This run uses the IHP SG13G2 PDK with a modified .lib file. The gates' delay, capacitance and power values were changed, so the results differ from those of the original IHP SG13G2. The other PDK files (.lef, .gds, wire RC) are unchanged.

<file path="config.mk">
export PLATFORM = ihp-sg13g2
export DESIGN_NAME = exec_ctrl
export DESIGN_NICKNAME = d
export VERILOG_FILES = /design/src/rtl/exec_ctrl.sv
export SDC_FILE = /design/constraint.sdc
export NUM_CORES = 1
export LEC_CHECK = 0
export ABC_CLOCK_PERIOD_IN_PS = 2500
export BUFFER_PORTS_ARGS = -buffer_cell sg13g2_buf_2
export CORE_MARGIN = 20
export CORE_UTILIZATION = 35
export CTS_CLUSTER_SIZE = 6
export DETAILED_ROUTE_END_ITERATION = 6
export GPL_ROUTABILITY_DRIVEN = 0
export LIB_FILES = /design/modified/sg13g2_stdcell_typ_1p20V_25C.lib
export SKIP_LAST_GASP = 1
export SYNTH_ARGS = -nofsm -noshare
export SYNTH_HDL_FRONTEND = slang
export SYNTH_SLANG_ARGS = --single-unit
</file>
<file path="constraint.sdc">
create_clock -name clk -period 2.5 [get_ports clk]
set_clock_uncertainty 0.1 [all_clocks]
set_input_delay 0.125 -clock clk [delete_from_list [all_inputs] [get_ports clk]]
set_output_delay 0.125 -clock clk [all_outputs]
set_load 0.01 [all_outputs]
</file>
<file path="src/rtl/exec_ctrl.sv">
// exec_ctrl: multicycle execute-stage controller sequencing RF read, ALU, data memory and write-back.
// Latency: ALU op / LOAD = 4 cycles accept-to-ready with immediate done/ack, STORE = 3, NOP retires next cycle.
// Backpressure: instr_ready is high only in IDLE; a per-instruction watchdog aborts EXEC/MEM waits with err.
// Ports: instr_valid/instr_ready + decoded fields from decode; rf_rd_* / rf_wr_* to the register file;
//        alu_* handshake (alu_en .. alu_done); mem_* handshake (mem_req .. mem_ack); retire/err status pulses.
module exec_ctrl #(
  parameter int TIMEOUT = 16,
  parameter int DW      = 32
) (
  input  logic          clk,
  input  logic          rst_n,
  input  logic          instr_valid,
  output logic          instr_ready,
  input  logic [4:0]    opcode,
  input  logic [4:0]    rsrc1,
  input  logic [4:0]    rsrc2,
  input  logic [4:0]    rdst,
  output logic          rf_rd_en,
  output logic [4:0]    rf_rd_addr1,
  output logic [4:0]    rf_rd_addr2,
  input  logic [DW-1:0] rf_rd_data1,
  input  logic [DW-1:0] rf_rd_data2,
  output logic          alu_en,
  output logic [4:0]    alu_op,
  output logic [DW-1:0] alu_a,
  output logic [DW-1:0] alu_b,
  input  logic          alu_done,
  input  logic [DW-1:0] alu_result,
  output logic          mem_req,
  output logic          mem_we,
  output logic [DW-1:0] mem_addr,
  output logic [DW-1:0] mem_wdata,
  input  logic          mem_ack,
  input  logic [DW-1:0] mem_rdata,
  output logic          rf_wr_en,
  output logic [4:0]    rf_wr_addr,
  output logic [DW-1:0] rf_wr_data,
  output logic          retire,
  output logic          err
);

  localparam logic [4:0] OP_NOP   = 5'h00;
  localparam logic [4:0] OP_LOAD  = 5'h10;
  localparam logic [4:0] OP_STORE = 5'h11;

  // Counter only needs to reach TIMEOUT-1; it saturates there.
  localparam int            CW      = $clog2(TIMEOUT);
  localparam logic [CW-1:0] WD_LAST = CW'(TIMEOUT - 1);

  typedef enum logic [2:0] {
    S_IDLE,
    S_READ,
    S_EXEC,
    S_MEM,
    S_WB
  } state_t;

  state_t        state, state_nxt;
  logic [4:0]    op_q, rs1_q, rs2_q, rd_q;
  logic [DW-1:0] a_q, b_q, res_q;
  logic [CW-1:0] wd_cnt;
  logic          nop_pend;   // NOP accepted last cycle: retire now
  logic          is_mem, is_store, wd_expired;

  assign is_store   = (op_q == OP_STORE);
  assign is_mem     = (op_q == OP_LOAD) || is_store;
  assign wd_expired = (wd_cnt == WD_LAST);

  always_ff @(posedge clk or negedge rst_n) begin
    if (!rst_n) state <= S_IDLE;
    else        state <= state_nxt;
  end

  always_comb begin
    state_nxt   = state;
    instr_ready = 1'b0;
    rf_rd_en    = 1'b0;
    rf_rd_addr1 = '0;
    rf_rd_addr2 = '0;
    alu_en      = 1'b0;
    alu_op      = '0;
    alu_a       = '0;
    alu_b       = '0;
    mem_req     = 1'b0;
    mem_we      = 1'b0;
    mem_addr    = '0;
    mem_wdata   = '0;
    rf_wr_en    = 1'b0;
    rf_wr_addr  = '0;
    rf_wr_data  = '0;
    retire      = nop_pend;
    err         = 1'b0;
    case (state)
      S_IDLE: begin
        // Gated by rst_n so every output reads 0 while reset is asserted.
        instr_ready = rst_n;
        if (instr_valid && rst_n && (opcode != OP_NOP)) state_nxt = S_READ;
      end
      S_READ: begin
        rf_rd_en    = 1'b1;
        rf_rd_addr1 = rs1_q;
        rf_rd_addr2 = rs2_q;
        state_nxt   = is_mem ? S_MEM : S_EXEC;
      end
      S_EXEC: begin
        alu_en = 1'b1;
        alu_op = op_q;
        alu_a  = a_q;
        alu_b  = b_q;
        // Completion takes priority over an expiring watchdog.
        if (alu_done) begin
          state_nxt = S_WB;
        end else if (wd_expired) begin
          err       = 1'b1;
          state_nxt = S_IDLE;
        end
      end
      S_MEM: begin
        mem_req   = 1'b1;
        mem_we    = is_store;
        mem_addr  = a_q;
        mem_wdata = b_q;
        if (mem_ack) begin
          if (is_store) begin
            retire    = 1'b1;
            state_nxt = S_IDLE;
          end else begin
            state_nxt = S_WB;
          end
        end else if (wd_expired) begin
          err       = 1'b1;
          state_nxt = S_IDLE;
        end
      end
      S_WB: begin
        // r0 is hardwired to zero: no write strobe, address or data for it.
        if (rd_q != 5'd0) begin
          rf_wr_en   = 1'b1;
          rf_wr_addr = rd_q;
          rf_wr_data = res_q;
        end
        retire    = 1'b1;
        state_nxt = S_IDLE;
      end
      default: state_nxt = S_IDLE;
    endcase
  end

  always_ff @(posedge clk or negedge rst_n) begin
    if (!rst_n) begin
      op_q     <= '0;
      rs1_q    <= '0;
      rs2_q    <= '0;
      rd_q     <= '0;
      a_q      <= '0;
      b_q      <= '0;
      res_q    <= '0;
      wd_cnt   <= '0;
      nop_pend <= 1'b0;
    end else begin
      nop_pend <= 1'b0;
      case (state)
        S_IDLE: begin
          if (instr_valid) begin
            op_q     <= opcode;
            rs1_q    <= rsrc1;
            rs2_q    <= rsrc2;
            rd_q     <= rdst;
            nop_pend <= (opcode == OP_NOP);
          end
        end
        S_READ: begin
          a_q    <= rf_rd_data1;
          b_q    <= rf_rd_data2;
          wd_cnt <= '0;
        end
        S_EXEC: begin
          if (alu_done)         res_q  <= alu_result;
          else if (!wd_expired) wd_cnt <= wd_cnt + 1'b1;
        end
        S_MEM: begin
          if (mem_ack)          res_q  <= mem_rdata;
          else if (!wd_expired) wd_cnt <= wd_cnt + 1'b1;
        end
        default: ;
      endcase
    end
  end

endmodule

</file>
<file path="ihp-sg13g2_excerpts/config.mk">
# From ihp-sg13g2/config.mk (excerpt)
# The design's config.mk overrides what is set with ?=.
export DONT_USE_CELLS += \
sg13g2_lgcp_1 \
sg13g2_sighold \
sg13g2_slgcp_1 \
sg13g2_dfrbp_2
export IO_PLACER_V ?= Metal2
export IO_PLACER_H ?= Metal3
export MIN_ROUTING_LAYER    ?= Metal2
export MAX_ROUTING_LAYER    ?= Metal5
</file>
<file path="ihp-sg13g2_excerpts/tech.lef">
# From ihp-sg13g2/lef/sg13g2_tech.lef (excerpt)
LAYER Metal1
  TYPE ROUTING ;
  DIRECTION HORIZONTAL ;
  PITCH 0.42 ;
  WIDTH 0.16 ;
END Metal1
LAYER Metal2
  TYPE ROUTING ;
  DIRECTION VERTICAL ;
  PITCH 0.48 ;
  WIDTH 0.20 ;
END Metal2
LAYER Metal3
  TYPE ROUTING ;
  DIRECTION HORIZONTAL ;
  PITCH 0.42 ;
  WIDTH 0.20 ;
END Metal3
LAYER Metal4
  TYPE ROUTING ;
  DIRECTION VERTICAL ;
  PITCH 0.48 ;
  WIDTH 0.20 ;
END Metal4
LAYER Metal5
  TYPE ROUTING ;
  DIRECTION HORIZONTAL ;
  PITCH 0.42 ;
  WIDTH 0.20 ;
END Metal5
# From ihp-sg13g2/lef/sg13g2_stdcell.lef (excerpt)
SITE CoreSite
  CLASS CORE ;
  SIZE 0.48 BY 3.78 ;
END CoreSite
</file>
<file path="ihp-sg13g2_excerpts/setRC.tcl">
# From ihp-sg13g2/setRC.tcl (excerpt)
# Resistance in kohm and capacitance in pF, per um of wire. Final timing uses extracted values instead.
set_layer_rc -layer Metal2 -resistance 2.53519E-03 -capacitance 1.69121E-04
set_layer_rc -layer Metal3 -resistance 1.54329E-03 -capacitance 1.82832E-04
set_layer_rc -layer Metal4 -resistance 6.31424E-04 -capacitance 1.66454E-04
set_layer_rc -layer Metal5 -resistance 6.84051E-04 -capacitance 8.57431E-05
set_wire_rc -signal -resistance 2.07259E-03 -capacitance 1.73072E-04
set_wire_rc -clock -resistance 2.48603E-03 -capacitance 1.44812E-04
</file>
<file path="ihp-sg13g2_excerpts/modified/cells.lib">
/* modified .lib: these are not the original PDK's values */
/* Excerpt of the modified library that the flow read. It holds, for a selection of cell families,
   the type with the most instances after synthesis of the first run. Some cells of the worst setup
   path after synthesis of the first run are included. Some of that path's arcs have their delay
   table, with only the index points near the path's slews and loads. Further tables are examples,
   with their first few index points only. Other cells, attributes and tables are omitted. */
/* /design/modified/sg13g2_stdcell_typ_1p20V_25C.lib (modified) */
library (sg13g2_stdcell_typ_1p20V_25C) {
  delay_model : table_lookup;
  capacitive_load_unit (1,pf);
  leakage_power_unit : "1pW";
  time_unit : "1ns";
  voltage_unit : "1V";
  input_threshold_pct_fall : 50;
  input_threshold_pct_rise : 50;
  nom_voltage : 1.2;
  output_threshold_pct_fall : 50;
  output_threshold_pct_rise : 50;
  slew_lower_threshold_pct_fall : 20;
  slew_lower_threshold_pct_rise : 20;
  slew_upper_threshold_pct_fall : 80;
  slew_upper_threshold_pct_rise : 80;
  power_lut_template (POWER_7x7ds1) {
    variable_1 : input_transition_time;
    variable_2 : total_output_net_capacitance;
  }
  lu_table_template (TIMING_DELAY_7x7ds1) {
    variable_1 : input_net_transition;
    variable_2 : total_output_net_capacitance;
  }
  power_lut_template (passive_POWER_7x1ds1) {
    variable_1 : input_transition_time;
  }
  cell (sg13g2_a21oi_1) {
    area : 9.072;
    cell_leakage_power : 62.9624;
    pin (Y) {
      direction : "output";
      function : "!((A1*A2)+B1)";
      timing () {
        related_pin : "A1";
        timing_sense : negative_unate;
        timing_type : combinational;
        cell_rise (TIMING_DELAY_7x7ds1) {
          index_1 ("0.0186, 0.0966");
          index_2 ("0.001, 0.0234");
          values ( \
            "0.0440956, 0.167981", \
            "0.0682889, 0.198492" \
          );
        }
      }
    }
    pin (A1) {
      direction : "input";
      capacitance : 0.002381;
      rise_capacitance : 0.00235888;
      fall_capacitance : 0.00240312;
    }
    pin (A2) {
      direction : "input";
      capacitance : 0.0024091;
      rise_capacitance : 0.0024457;
      fall_capacitance : 0.0023725;
    }
    pin (B1) {
      direction : "input";
      capacitance : 0.00227385;
      rise_capacitance : 0.00232955;
      fall_capacitance : 0.00221815;
    }
  }
  cell (sg13g2_and2_1) {
    area : 9.072;
    cell_leakage_power : 68.805;
    pin (X) {
      direction : "output";
      function : "(A*B)";
      internal_power () {
        related_pin : "B";
        rise_power (POWER_7x7ds1) {
          index_1 ("0.0186, 0.0966, 0.174");
          index_2 ("0.001, 0.0234");
          values ( \
            "0.00937661, 0.00985955", \
            "0.00908078, 0.0095131", \
            "0.00902689, 0.00938727" \
          );
        }
      }
    }
    pin (A) {
      direction : "input";
      capacitance : 0.0020849;
      rise_capacitance : 0.00208638;
      fall_capacitance : 0.00208341;
    }
    pin (B) {
      direction : "input";
      capacitance : 0.00207962;
      rise_capacitance : 0.00212339;
      fall_capacitance : 0.00203585;
    }
  }
  cell (sg13g2_and2_2) {
    area : 10.8864;
    pin (X) {
      direction : "output";
      function : "(A*B)";
      timing () {
        related_pin : "A";
        timing_sense : positive_unate;
        timing_type : combinational;
        cell_rise (TIMING_DELAY_7x7ds1) {
          index_1 ("0.0186, 0.0966");
          index_2 ("0.001, 0.0468, 0.078");
          values ( \
            "0.0714102, 0.139119, 0.177407", \
            "0.103045, 0.171486, 0.209773" \
          );
        }
      }
    }
    pin (A) {
      direction : "input";
      capacitance : 0.00208168;
      rise_capacitance : 0.00208496;
      fall_capacitance : 0.0020784;
    }
    pin (B) {
      direction : "input";
      capacitance : 0.00209364;
      rise_capacitance : 0.00214136;
      fall_capacitance : 0.00204592;
    }
  }
  cell (sg13g2_buf_16) {
    area : 45.36;
    pin (X) {
      direction : "output";
      function : "A";
      timing () {
        related_pin : "A";
        timing_sense : positive_unate;
        timing_type : combinational;
        cell_rise (TIMING_DELAY_7x7ds1) {
          index_1 ("0.0186, 0.0966");
          index_2 ("0.001, 0.3744");
          values ( \
            "0.0481339, 0.11175", \
            "0.0805046, 0.145147" \
          );
        }
        cell_fall (TIMING_DELAY_7x7ds1) {
          index_1 ("0.0186, 0.0966");
          index_2 ("0.001, 0.3744");
          values ( \
            "0.0542857, 0.111422", \
            "0.086135, 0.144384" \
          );
        }
      }
    }
    pin (A) {
      direction : "input";
      capacitance : 0.0144924;
      rise_capacitance : 0.0147354;
      fall_capacitance : 0.0142494;
    }
  }
  cell (sg13g2_buf_4) {
    area : 14.5152;
    cell_leakage_power : 199.039;
    pin (X) {
      direction : "output";
      function : "A";
    }
    pin (A) {
      direction : "input";
      capacitance : 0.00314683;
      rise_capacitance : 0.00328032;
      fall_capacitance : 0.00301334;
    }
  }
  cell (sg13g2_buf_8) {
    area : 23.5872;
    pin (X) {
      direction : "output";
      function : "A";
      timing () {
        related_pin : "A";
        timing_sense : positive_unate;
        timing_type : combinational;
        cell_rise (TIMING_DELAY_7x7ds1) {
          index_1 ("0.0186, 0.0966");
          index_2 ("0.001, 0.1872");
          values ( \
            "0.0480485, 0.110691", \
            "0.0805635, 0.144218" \
          );
        }
      }
    }
    pin (A) {
      direction : "input";
      capacitance : 0.00728091;
      rise_capacitance : 0.00740252;
      fall_capacitance : 0.00715931;
    }
  }
  cell (sg13g2_dfrbpq_1) {
    area : 48.9888;
    cell_leakage_power : 469.675;
    pin (Q) {
      direction : "output";
      function : "IQ";
      timing () {
        related_pin : "CLK";
        timing_sense : non_unate;
        timing_type : rising_edge;
        cell_fall (TIMING_DELAY_7x7ds1) {
          index_1 ("0.0186, 0.0966");
          index_2 ("0.001, 0.0234");
          values ( \
            "0.118799, 0.161021", \
            "0.147758, 0.190077" \
          );
        }
      }
    }
    pin (CLK) {
      direction : "input";
      capacitance : 0.00238192;
      rise_capacitance : 0.00255364;
      fall_capacitance : 0.00218159;
      internal_power () {
        rise_power (passive_POWER_7x1ds1) {
          index_1 ("0.0186, 0.0966, 0.174");
          values ( \
            "0.0145818, 0.0140719, 0.0141067" \
          );
        }
      }
    }
    pin (D) {
      direction : "input";
      capacitance : 0.00122087;
      rise_capacitance : 0.0012122;
      fall_capacitance : 0.00122956;
    }
    pin (RESET_B) {
      direction : "input";
      capacitance : 0.00437453;
      rise_capacitance : 0.00438307;
      fall_capacitance : 0.00436741;
    }
    ff (IQ,IQN) {
      clear : "RESET_B'";
      clocked_on : "CLK";
      next_state : "D";
    }
  }
  cell (sg13g2_inv_1) {
    area : 5.4432;
    cell_leakage_power : 59.223;
    pin (Y) {
      direction : "output";
      function : "!(A)";
      timing () {
        related_pin : "A";
        timing_sense : negative_unate;
        timing_type : combinational;
        cell_rise (TIMING_DELAY_7x7ds1) {
          index_1 ("0.0186, 0.0966, 0.174");
          index_2 ("0.001, 0.0234");
          values ( \
            "0.0222099, 0.0916887", \
            "0.0430201, 0.137569", \
            "0.053416, 0.173912" \
          );
        }
      }
    }
    pin (A) {
      direction : "input";
      capacitance : 0.00335492;
      rise_capacitance : 0.00341546;
      fall_capacitance : 0.00329438;
    }
  }
  cell (sg13g2_mux2_1) {
    area : 18.144;
    cell_leakage_power : 172.437;
    pin (X) {
      direction : "output";
      function : "(!S*A0)+(S*A1)";
      timing () {
        related_pin : "A0";
        timing_sense : positive_unate;
        timing_type : combinational;
        cell_rise (TIMING_DELAY_7x7ds1) {
          index_1 ("0.0186, 0.0966");
          index_2 ("0.001, 0.0234, 0.039");
          values ( \
            "0.0466575, 0.0883638, 0.114579", \
            "0.0676308, 0.109534, 0.135806" \
          );
        }
      }
      internal_power () {
        related_pin : "S";
        rise_power (POWER_7x7ds1) {
          index_1 ("0.0186, 0.0966, 0.174");
          index_2 ("0.001, 0.0234, 0.039");
          values ( \
            "0.00825986, 0.00860621, 0.00863123", \
            "0.00817674, 0.00850552, 0.00855867", \
            "0.00814835, 0.0084127, 0.00846876" \
          );
        }
      }
    }
    pin (A0) {
      direction : "input";
      capacitance : 0.00308641;
      rise_capacitance : 0.00313354;
      fall_capacitance : 0.00303927;
    }
    pin (A1) {
      direction : "input";
      capacitance : 0.00320192;
      rise_capacitance : 0.00324886;
      fall_capacitance : 0.00315498;
    }
    pin (S) {
      direction : "input";
      capacitance : 0.00560584;
      rise_capacitance : 0.00565721;
      fall_capacitance : 0.00555447;
    }
  }
  cell (sg13g2_nand2_1) {
    area : 7.2576;
    cell_leakage_power : 48.7474;
    pin (Y) {
      direction : "output";
      function : "!(A*B)";
      timing () {
        related_pin : "A";
        timing_sense : negative_unate;
        timing_type : combinational;
        cell_rise (TIMING_DELAY_7x7ds1) {
          index_1 ("0.0186, 0.0966, 0.174");
          index_2 ("0.001, 0.0234, 0.039");
          values ( \
            "0.0190831, 0.0729627, 0.109281", \
            "0.0367127, 0.108791, 0.146404", \
            "0.0455106, 0.137179, 0.179285" \
          );
        }
      }
    }
    pin (A) {
      direction : "input";
      capacitance : 0.0026262;
      rise_capacitance : 0.00266415;
      fall_capacitance : 0.00258824;
    }
    pin (B) {
      direction : "input";
      capacitance : 0.00271009;
      rise_capacitance : 0.00281739;
      fall_capacitance : 0.00260278;
    }
  }
  cell (sg13g2_nor2_1) {
    area : 7.2576;
    cell_leakage_power : 67.168;
    pin (Y) {
      direction : "output";
      function : "!(A+B)";
    }
    pin (A) {
      direction : "input";
      capacitance : 0.0026758;
      rise_capacitance : 0.00265072;
      fall_capacitance : 0.00270088;
    }
    pin (B) {
      direction : "input";
      capacitance : 0.00256877;
      rise_capacitance : 0.00263364;
      fall_capacitance : 0.0025039;
    }
  }
  cell (sg13g2_nor2_2) {
    area : 10.8864;
    pin (Y) {
      direction : "output";
      function : "!(A+B)";
      timing () {
        related_pin : "A";
        timing_sense : negative_unate;
        timing_type : combinational;
        cell_rise (TIMING_DELAY_7x7ds1) {
          index_1 ("0.0186, 0.0966");
          index_2 ("0.001, 0.0234");
          values ( \
            "0.0236368, 0.0637218", \
            "0.0376369, 0.0821388" \
          );
        }
      }
    }
    pin (A) {
      direction : "input";
      capacitance : 0.00510692;
      rise_capacitance : 0.00506669;
      fall_capacitance : 0.00514716;
    }
    pin (B) {
      direction : "input";
      capacitance : 0.0049318;
      rise_capacitance : 0.00506099;
      fall_capacitance : 0.00480261;
    }
  }
  cell (sg13g2_o21ai_1) {
    area : 9.072;
    cell_leakage_power : 112.71;
    pin (Y) {
      direction : "output";
      function : "!((A1+A2)*B1)";
      timing () {
        related_pin : "A1";
        timing_sense : negative_unate;
        timing_type : combinational;
        cell_rise (TIMING_DELAY_7x7ds1) {
          index_1 ("0.0186, 0.0966");
          index_2 ("0.001, 0.0234, 0.039");
          values ( \
            "0.0401049, 0.134176, 0.19859", \
            "0.057209, 0.153619, 0.218203" \
          );
        }
      }
    }
    pin (A1) {
      direction : "input";
      capacitance : 0.0032704;
      rise_capacitance : 0.00336025;
      fall_capacitance : 0.00318055;
    }
    pin (A2) {
      direction : "input";
      capacitance : 0.00324038;
      rise_capacitance : 0.00342171;
      fall_capacitance : 0.00305905;
    }
    pin (B1) {
      direction : "input";
      capacitance : 0.00311334;
      rise_capacitance : 0.00320063;
      fall_capacitance : 0.00302605;
    }
  }
  cell (sg13g2_or3_1) {
    area : 12.7008;
    cell_leakage_power : 69.4961;
    pin (X) {
      direction : "output";
      function : "(A+B+C)";
      timing () {
        related_pin : "A";
        timing_sense : positive_unate;
        timing_type : combinational;
        cell_rise (TIMING_DELAY_7x7ds1) {
          index_1 ("0.0186, 0.0966, 0.174");
          index_2 ("0.001, 0.0234");
          values ( \
            "0.0497084, 0.101792", \
            "0.0811903, 0.133577", \
            "0.102594, 0.155822" \
          );
        }
      }
    }
    pin (A) {
      direction : "input";
      capacitance : 0.00264611;
      rise_capacitance : 0.00265691;
      fall_capacitance : 0.00263533;
    }
    pin (B) {
      direction : "input";
      capacitance : 0.00257818;
      rise_capacitance : 0.00261567;
      fall_capacitance : 0.0025407;
    }
    pin (C) {
      direction : "input";
      capacitance : 0.00245114;
      rise_capacitance : 0.00254938;
      fall_capacitance : 0.00235292;
    }
  }
}
</file>
(results with the modified .lib)
# == Use of the excerpt's cells after synthesis of the first run ==
# synth_cells_by_type
cell_type,n,area_um2
and2_1,214,1941.4
dfrbpq_1,124,6074.6
mux2_1,85,1542.2
o21ai_1,36,326.6
a21oi_1,35,317.5
nand2_1,35,254.0
buf_4,21,304.8
buf_8,14,330.2
nor2_1,9,65.3
inv_1,5,27.2
buf_16,4,181.4
or3_1,2,25.4
and2_2,1,10.9
nor2_2,1,10.9
other types (16),48,486.1
all cells,634,11898.7

# == Slew, load and delay along the worst setup path after synthesis of the first run ==
# OpenSTA, ideal clock, no wires.
# synth_path_start
path_kind,reg2out
launch_clk_at_ns,0.0000
# synth_arcs
cell_type,pins,edge_in_out,in_slew_ns,fanout,load_cap_pF,arc_delay_ns,out_arrival_ns
dfrbpq_1,CLK to Q,rise to fall,0.0000,1,0.0142,0.1368,0.1368
buf_16,A to X,fall to fall,0.0404,9,0.0400,0.0692,0.2060
nor2_2,A to Y,fall to rise,0.0208,2,0.0042,0.0298,0.2359
and2_1,B to X,rise to rise,0.0217,1,0.0074,0.0798,0.3157
buf_8,A to X,rise to rise,0.0379,7,0.0153,0.0609,0.3766
and2_2,A to X,rise to rise,0.0190,1,0.0074,0.0811,0.4577
buf_8,A to X,rise to rise,0.0298,6,0.0506,0.0694,0.5272
buf_16,A to X,rise to rise,0.0333,10,0.0291,0.0590,0.5862
and2_1,B to X,rise to rise,0.0189,1,0.0100,0.0858,0.6720
# synth_capture
arrival_ns,0.6720
t_required_ns,2.2750
slack_ns,1.6030

(results with the modified .lib)
==> impl_results.md, run 1 <==
* Global Route Metal2 Usage at 23.6%
* Antenna Violating Nets Remaining at 0
* Total global routing overflow at 0
* Violations in the final reports: max-fanout violations
* Placement Cell Area at 14700 um2
* Warning count from the yosys run at 1
* Actual transition at the worst max-transition pin at 0.354 ns
* Wire per inst at 28.8 um
* Static Leakage at 901 nW
* Vias in the first global route at 6724
* Antenna violations before repair at 0
* Number of clock buffers inserted by TritonCTS at 49
* Width of the chip at 224 um
* Post-synthesis compound-gate area fraction at 5.79%
* Fraction of the core area covered by cells at the end of the flow at 56.0%
* Cell area after synthesis at 11900 um2
* Total routing usage reported by global routing at 9.05%
* Fraction of layout instances using a drive strength above 1 at 32.9%
* Number of placed I/O pins at 341
* Initial core utilization at 35.7%
* First-pass GRT wire length at 51.6 mm
* MaxCap Viol Count at 0
* Final Routed Wirelength at 35.0 mm
* Power after layout at 11.1 mW
* Number of buffers added on ports at 340
* Most frequently used cell type in the post-synthesis netlist: and2_1
* Synth area leaders: dfrbpq_1 51%, and2_1 16%, mux2_1 13%
* Unrepaired setup endpoints after global routing: no
* Most instantiated cells after synthesis: 214 x and2_1, 124 x dfrbpq_1, 85 x mux2_1
* Metal3 Usage GRT at 13.7%
* Core area at 33400 um2
* Synthesized-area fraction occupied by and/or/nand/nor cells at 21.8%
* Number of unique standard cell types used by synthesis at 30
* Clock Tree Root: buf_8
* Count of non-filler cells in the finished layout at 1212
* Diode count at 0
* Synthesized area divided by synthesized cell count at 18.8 um2
* Class of the most critical hold timing path: in2async
* Die area at 50300 um2
* Placed insts at 1007
* Post-Route Setup TNS at 0 ns
* Clock Path Buffers at 3
* Max-slew headroom at the worst pin at 85.9%
* Sum of net half-perimeters after detailed placement at 26.3 mm
* Final number of hold-violating endpoints at 0
* Sum of Metal3 wire segment lengths after detailed routing at 14.8 mm
* Sum of routed wire segments on Metal2 at 19.7 mm
* Crit end category: primary output
* First-pass DRT Iterations at 4
* Share of the clock period used by the worst path after layout at 68.5%
* Insertion delay to the later sink of the worst-skew pair at 0.29 ns
* Largest fanout on the critical path at 8
* Flip-flop cell with the highest count after synthesis: dfrbpq_1
* Die height at 224 um
* Final setup violation count at 0
* Power per standard cell area at 596 nW/um2
* Number of max-fanout violations in the final report at 1
* First DRT Iteration DRCs at 266
* Reg2reg path depth at 8
* Post-synthesis cell count at 634
* VDD IR max at 6450 uV
* DRC violation count after routing at 0
* Fraction of Metal4 tracks used by global routing at 0.00869%
* Metal4 Wirelength at 432 um
* Result of the run: finished, violations left
* Synthesized-area fraction occupied by xor and xnor cells at 0%
* Arrival time at the worst endpoint at 1.49 ns
* Clock transition at path regs at 0.02 ns
* Number of flip-flops and latches in the synthesized netlist at 124
* Per-cell via count in the routed design at 5.32
* Overall via count from detail_route at 6447
* Net Count, Synth at 787
* Total Nets Final at 1363
* Number of buffers added for setup after CTS at 0
* Register area share after synthesis at 51.1%
* Finished layout cell area at 18700 um2
* Level count of the clock H-tree at 5
* Site row count at 48
* Area delta synth->final at 57.1%
* Mux cell area share after synthesis at 13.0%
* Number of resized instances in the post-cts repair step at 0
* Busiest metal layer after global routing: Metal2
* TritonCTS clock tree: done
* Data required time at the worst endpoint at 2.28 ns
* # fillers at 1728
* Max Fclk at 0.584 GHz
* Combinational family with the most area after synthesis: simple AND/OR/NAND/NOR gates
* Number of sinks handled by clock tree synthesis at 124
* Synth area leader: dfrbpq_1
* Number of tapcells at 0
* Post-layout min period at 1.71 ns
* Number of max-slew violations in the final report at 0
* Launching element type of the critical path: register
* Type of the worst setup path: reg2out
* Top-area cell type share of the netlist area at 51.1%
* Maximum number of pins on one net before global-route repair at 17
-- registers in the layout, indices dropped and copies added (netlist names) --
register  cells
rs2_q         5
rs1_q         5
nop_pend      1
op_q          5
res_q        32
b_q          32
a_q          32
state         3
rd_q          5
wd_cnt        4
-- cells by family (layout without fill, tap and decap cells) --
group / after synthesis / count (layout)
muxes: 85 / 85
buffers and inverters: 60 / 638
and+or+nand+nor: 290 / 290
AOI/OAI and AO/OA: 75 / 75
DFF: 124 / 124
-- area by class of cell --
class                      count  area (um2)  area share (%)
inverter                       7        56.2           0.301
sequential                   124        6070            32.5
timing repair buffer         578        6190            33.1
multi-input combinational    450        4830            25.8
clock buffer                  53        1540            8.24
-- layer usage --
layer	vias to the layer above	share of wire [%]
Metal3	79	42
Metal1	3336	-
Metal2	3032	56
Metal4	0	1.2
Metal5	-	0
-- where the power goes --
part           switching, mW  internal, mW
clock                  0.672          2.38
combinational          0.944          1.45
sequential             0.413          5.28
total                   2.03          9.11
-- path summary, 6_finish.rpt --
check,from,end,slack [ns]
max,state[0]$_DFFE_PN0P_,rf_rd_addr1[0],0.79
min,rst_n,res_q[17]$_DFFE_PN0P_,0.07
max reg2reg,state[2]$_DFFE_PN0P_,res_q[4]$_DFFE_PN0P_,0.99
min reg2reg,res_q[12]$_DFFE_PN0P_,res_q[12]$_DFFE_PN0P_,0.10
max in group asynchronous,rst_n,a_q[6]$_DFFE_PN0P_,1.61
min in group clk,res_q[12]$_DFFE_PN0P_,res_q[12]$_DFFE_PN0P_,0.10
-- worst max-delay path, stage by stage, from the launching register on --
cell and delay (ns):
dfrbpq_1 0.13, buf_1 0.16, inv_4 0.07, nor3_1 0.29, buf_1 0.20, buf_1 0.16
and2_1 0.11, buf_2 0.08
-- through the flow --
stage	setup slack, ns	hold WS, ns
2_1_floorplan	1.60	0.0903
6_report	0.786	0.0734
3_5_place_dp	1.06	0.0997
5_1_grt	0.644	0.0654
4_1_cts	0.770	0.0504
3_3_place_gp	1.12	0.0971
-- timing repair --
item                                   in CTS  in global routing
endpoints found under the hold margin     121                  0
hold buffers                              152                  0
setup endpoints to repair                   0                  0
-- cells in the final DEF (no fill, tap or decap), types with 3 or more instances in the layout --
cell type / count
nand3_1: 5
inv_1: 5
buf_8: 33
buf_2: 345
dfrbpq_1: 124
buf_1: 85
nand2_1: 35
o21ai_1: 36
nor4_1: 4
and2_1: 214
a21oi_1: 35
buf_16: 16
dlygate4sd3_1: 152
nand2b_1: 4
nor2_1: 9
a22oi_1: 3
mux2_1: 85
nor3_1: 4
nor2b_1: 4
(Power assumes the default switching activity.)
==> run 2, diff against run 1 <==
--- a/config.mk
+++ b/config.mk
@@ -5,7 +5,7 @@
 export SDC_FILE = /design/constraint.sdc
 export NUM_CORES = 1
 export LEC_CHECK = 0
-export ABC_CLOCK_PERIOD_IN_PS = 2500
+export ABC_CLOCK_PERIOD_IN_PS = 1630
 export BUFFER_PORTS_ARGS = -buffer_cell sg13g2_buf_2
 export CORE_MARGIN = 20
 export CORE_UTILIZATION = 35
==> constraint.sdc (replaced) <==
create_clock -name clk -period 1.63 [get_ports clk]
set_clock_uncertainty 0.1 [all_clocks]
set_input_delay 0.0815 -clock clk [delete_from_list [all_inputs] [get_ports clk]]
set_output_delay 0.0815 -clock clk [all_outputs]
set_load 0.01 [all_outputs]
(results with the modified .lib)
==> impl_results.md, run 2 (synthesis gave the netlist of run 1 again) <==
* Total Nets Final at 1375
* Number of sinks handled by clock tree synthesis at 124
* Number of tapcells at 0
* Final Routed Wirelength at 35.5 mm
* Width of the chip at 224 um
* Post-Route Setup TNS at 0 ns
* Insertion delay to the later sink of the worst-skew pair at 0.29 ns
* Register cell area after layout at 6070 um2
* Destination of the worst hold path: res_q[23]$_DFFE_PN0P_
* Level count of the clock H-tree at 5
* Power per standard cell area at 912 nW/um2
* Data required time at the worst endpoint at 1.72 ns
* Antenna violations before repair at 0
* Source of the worst hold timing path: res_q[23]$_DFFE_PN0P_
* Reg2reg path depth at 8
* Number of placed I/O pins at 341
* Most common cell after layout, fill and taps aside: buf_2
* Antenna Violating Nets Remaining at 0
* Final number of hold-violating endpoints at 0
* Total global routing overflow at 0
* Clock Tree Root: buf_8
* Per-cell via count in the routed design at 5.35
* Diode count at 0
* Worst hold path stage count at 2
* Overall via count from detail_route at 6552
* Finished layout cell area at 18800 um2
* Crit end category: register
* Type of the worst setup path: reg2reg
* Setup slack of the worst register-to-register path at 0.13 ns
* Count of non-filler cells in the finished layout at 1224
* Fraction of the core area covered by cells at the end of the flow at 56.4%
* Share of the clock period used by the worst path after layout at 91.7%
* Commonest cells after routing, fill and taps aside: 352 x buf_2, 214 x and2_1, 155 x dlygate4sd3_1, 124 x dfrbpq_1, 87 x buf_1
* Initial core utilization at 35.7%
* Max Fclk at 0.669 GHz
* Wire per inst at 29.0 um
* Area delta synth->final at 58.1%
* Power after layout at 17.2 mW
* Actual transition at the worst max-transition pin at 0.304 ns
* Hold-fix buffer count after cts at 155
* Class of the most critical hold timing path: reg2reg
* Largest registers: a_q (32), b_q (32), res_q (32)
* Worst path setup slack after routing at 0.135 ns
* Clock Path Buffers at 3
* Result of the run: finished, violations left
* Arrival time at the worst endpoint at 1.59 ns
* Violations in the final reports: max-fanout violations
* Maximum number of pins on one net before global-route repair at 17
* Die area at 50300 um2
* First-pass DRT Iterations at 4
* Pre-CTS WS at 0.354 ns
* Die height at 224 um
* Clock transition at path regs at 0.02 ns
* Final setup violation count at 0
* Static Leakage at 892 nW
* Worst setup path startpoint: state[0]$_DFFE_PN0P_
* Unrepaired setup endpoints after global routing: no
* Number of buffers added on ports at 340
* Worst r2r dst: res_q[18]$_DFFE_PN0P_
* Number of max-slew violations in the final report at 0
* Startpoint of the lowest-slack register-to-register path: state[0]$_DFFE_PN0P_
* Core area at 33400 um2
* Fraction of layout instances using a drive strength above 1 at 33.2%
* Worst Hold Margin at 0.104 ns
* First-pass GRT wire length at 52.4 mm
* Number of max-fanout violations in the final report at 1
* Placement Cell Area at 14700 um2
* DRC violation count after routing at 0
* TritonCTS clock tree: done
* Launching element type of the critical path: register
* First DRT Iteration DRCs at 301
* Total routing usage reported by global routing at 9.18%
* Placed insts at 1016
* # fillers at 1739
* MaxCap Viol Count at 0
* Area occupied by multi-input gates at 4830 um2
* Sum of net half-perimeters after detailed placement at 26.8 mm
* VDD IR max at 13500 uV
* Number of clock buffers inserted by TritonCTS at 49
* Largest fanout on the critical path at 7
* Number of resized instances in the post-cts repair step at 0
* Max-slew headroom at the worst pin at 87.9%
* Vias in the first global route at 6830
* Number of buffers added for setup after CTS at 0
* Site row count at 48
* Post-layout min period at 1.50 ns
run 2: cell type report:
class | instances | area share, %
sequential | 124 | 32.3
inverter | 7 | 0.299
multi-input combinational | 450 | 25.6
timing repair buffer | 590 | 33.6
clock buffer | 53 | 8.19
run 2: metal layers:
layer	wire length [um]	global-route usage, %
Metal2	19700	23.7
Metal3	15000	13.9
Metal4	815	0.339
Metal5	0	0
run 2: worst max path at each step:
stage	end	depth (start not counted)
finish	res_q[18]$_DFFE_PN0P_	8
detailed placement	b_q[15]$_DFFE_PN0P_	7
floorplan	rf_wr_data[22]	8
global placement	b_q[18]$_DFFE_PN0P_	7
global route	alu_b[5]	6
CTS	alu_b[13]	6
run 2: worst max-delay path: stages, from the launching register on:
cell and delay (ns):
dfrbpq_1 0.17, nand3b_1 0.27, inv_8 0.06, buf_1 0.12, buf_2 0.12, buf_1 0.12
a21oi_1 0.08, dlygate4sd3_1 0.33, o21ai_1 0.04
run 2: power breakdown:
group          total [mW]  switching, mW  internal (mW)
Combinational        3.74           1.45           2.29
Clock                4.66           1.02           3.64
Sequential           8.75          0.654           8.10
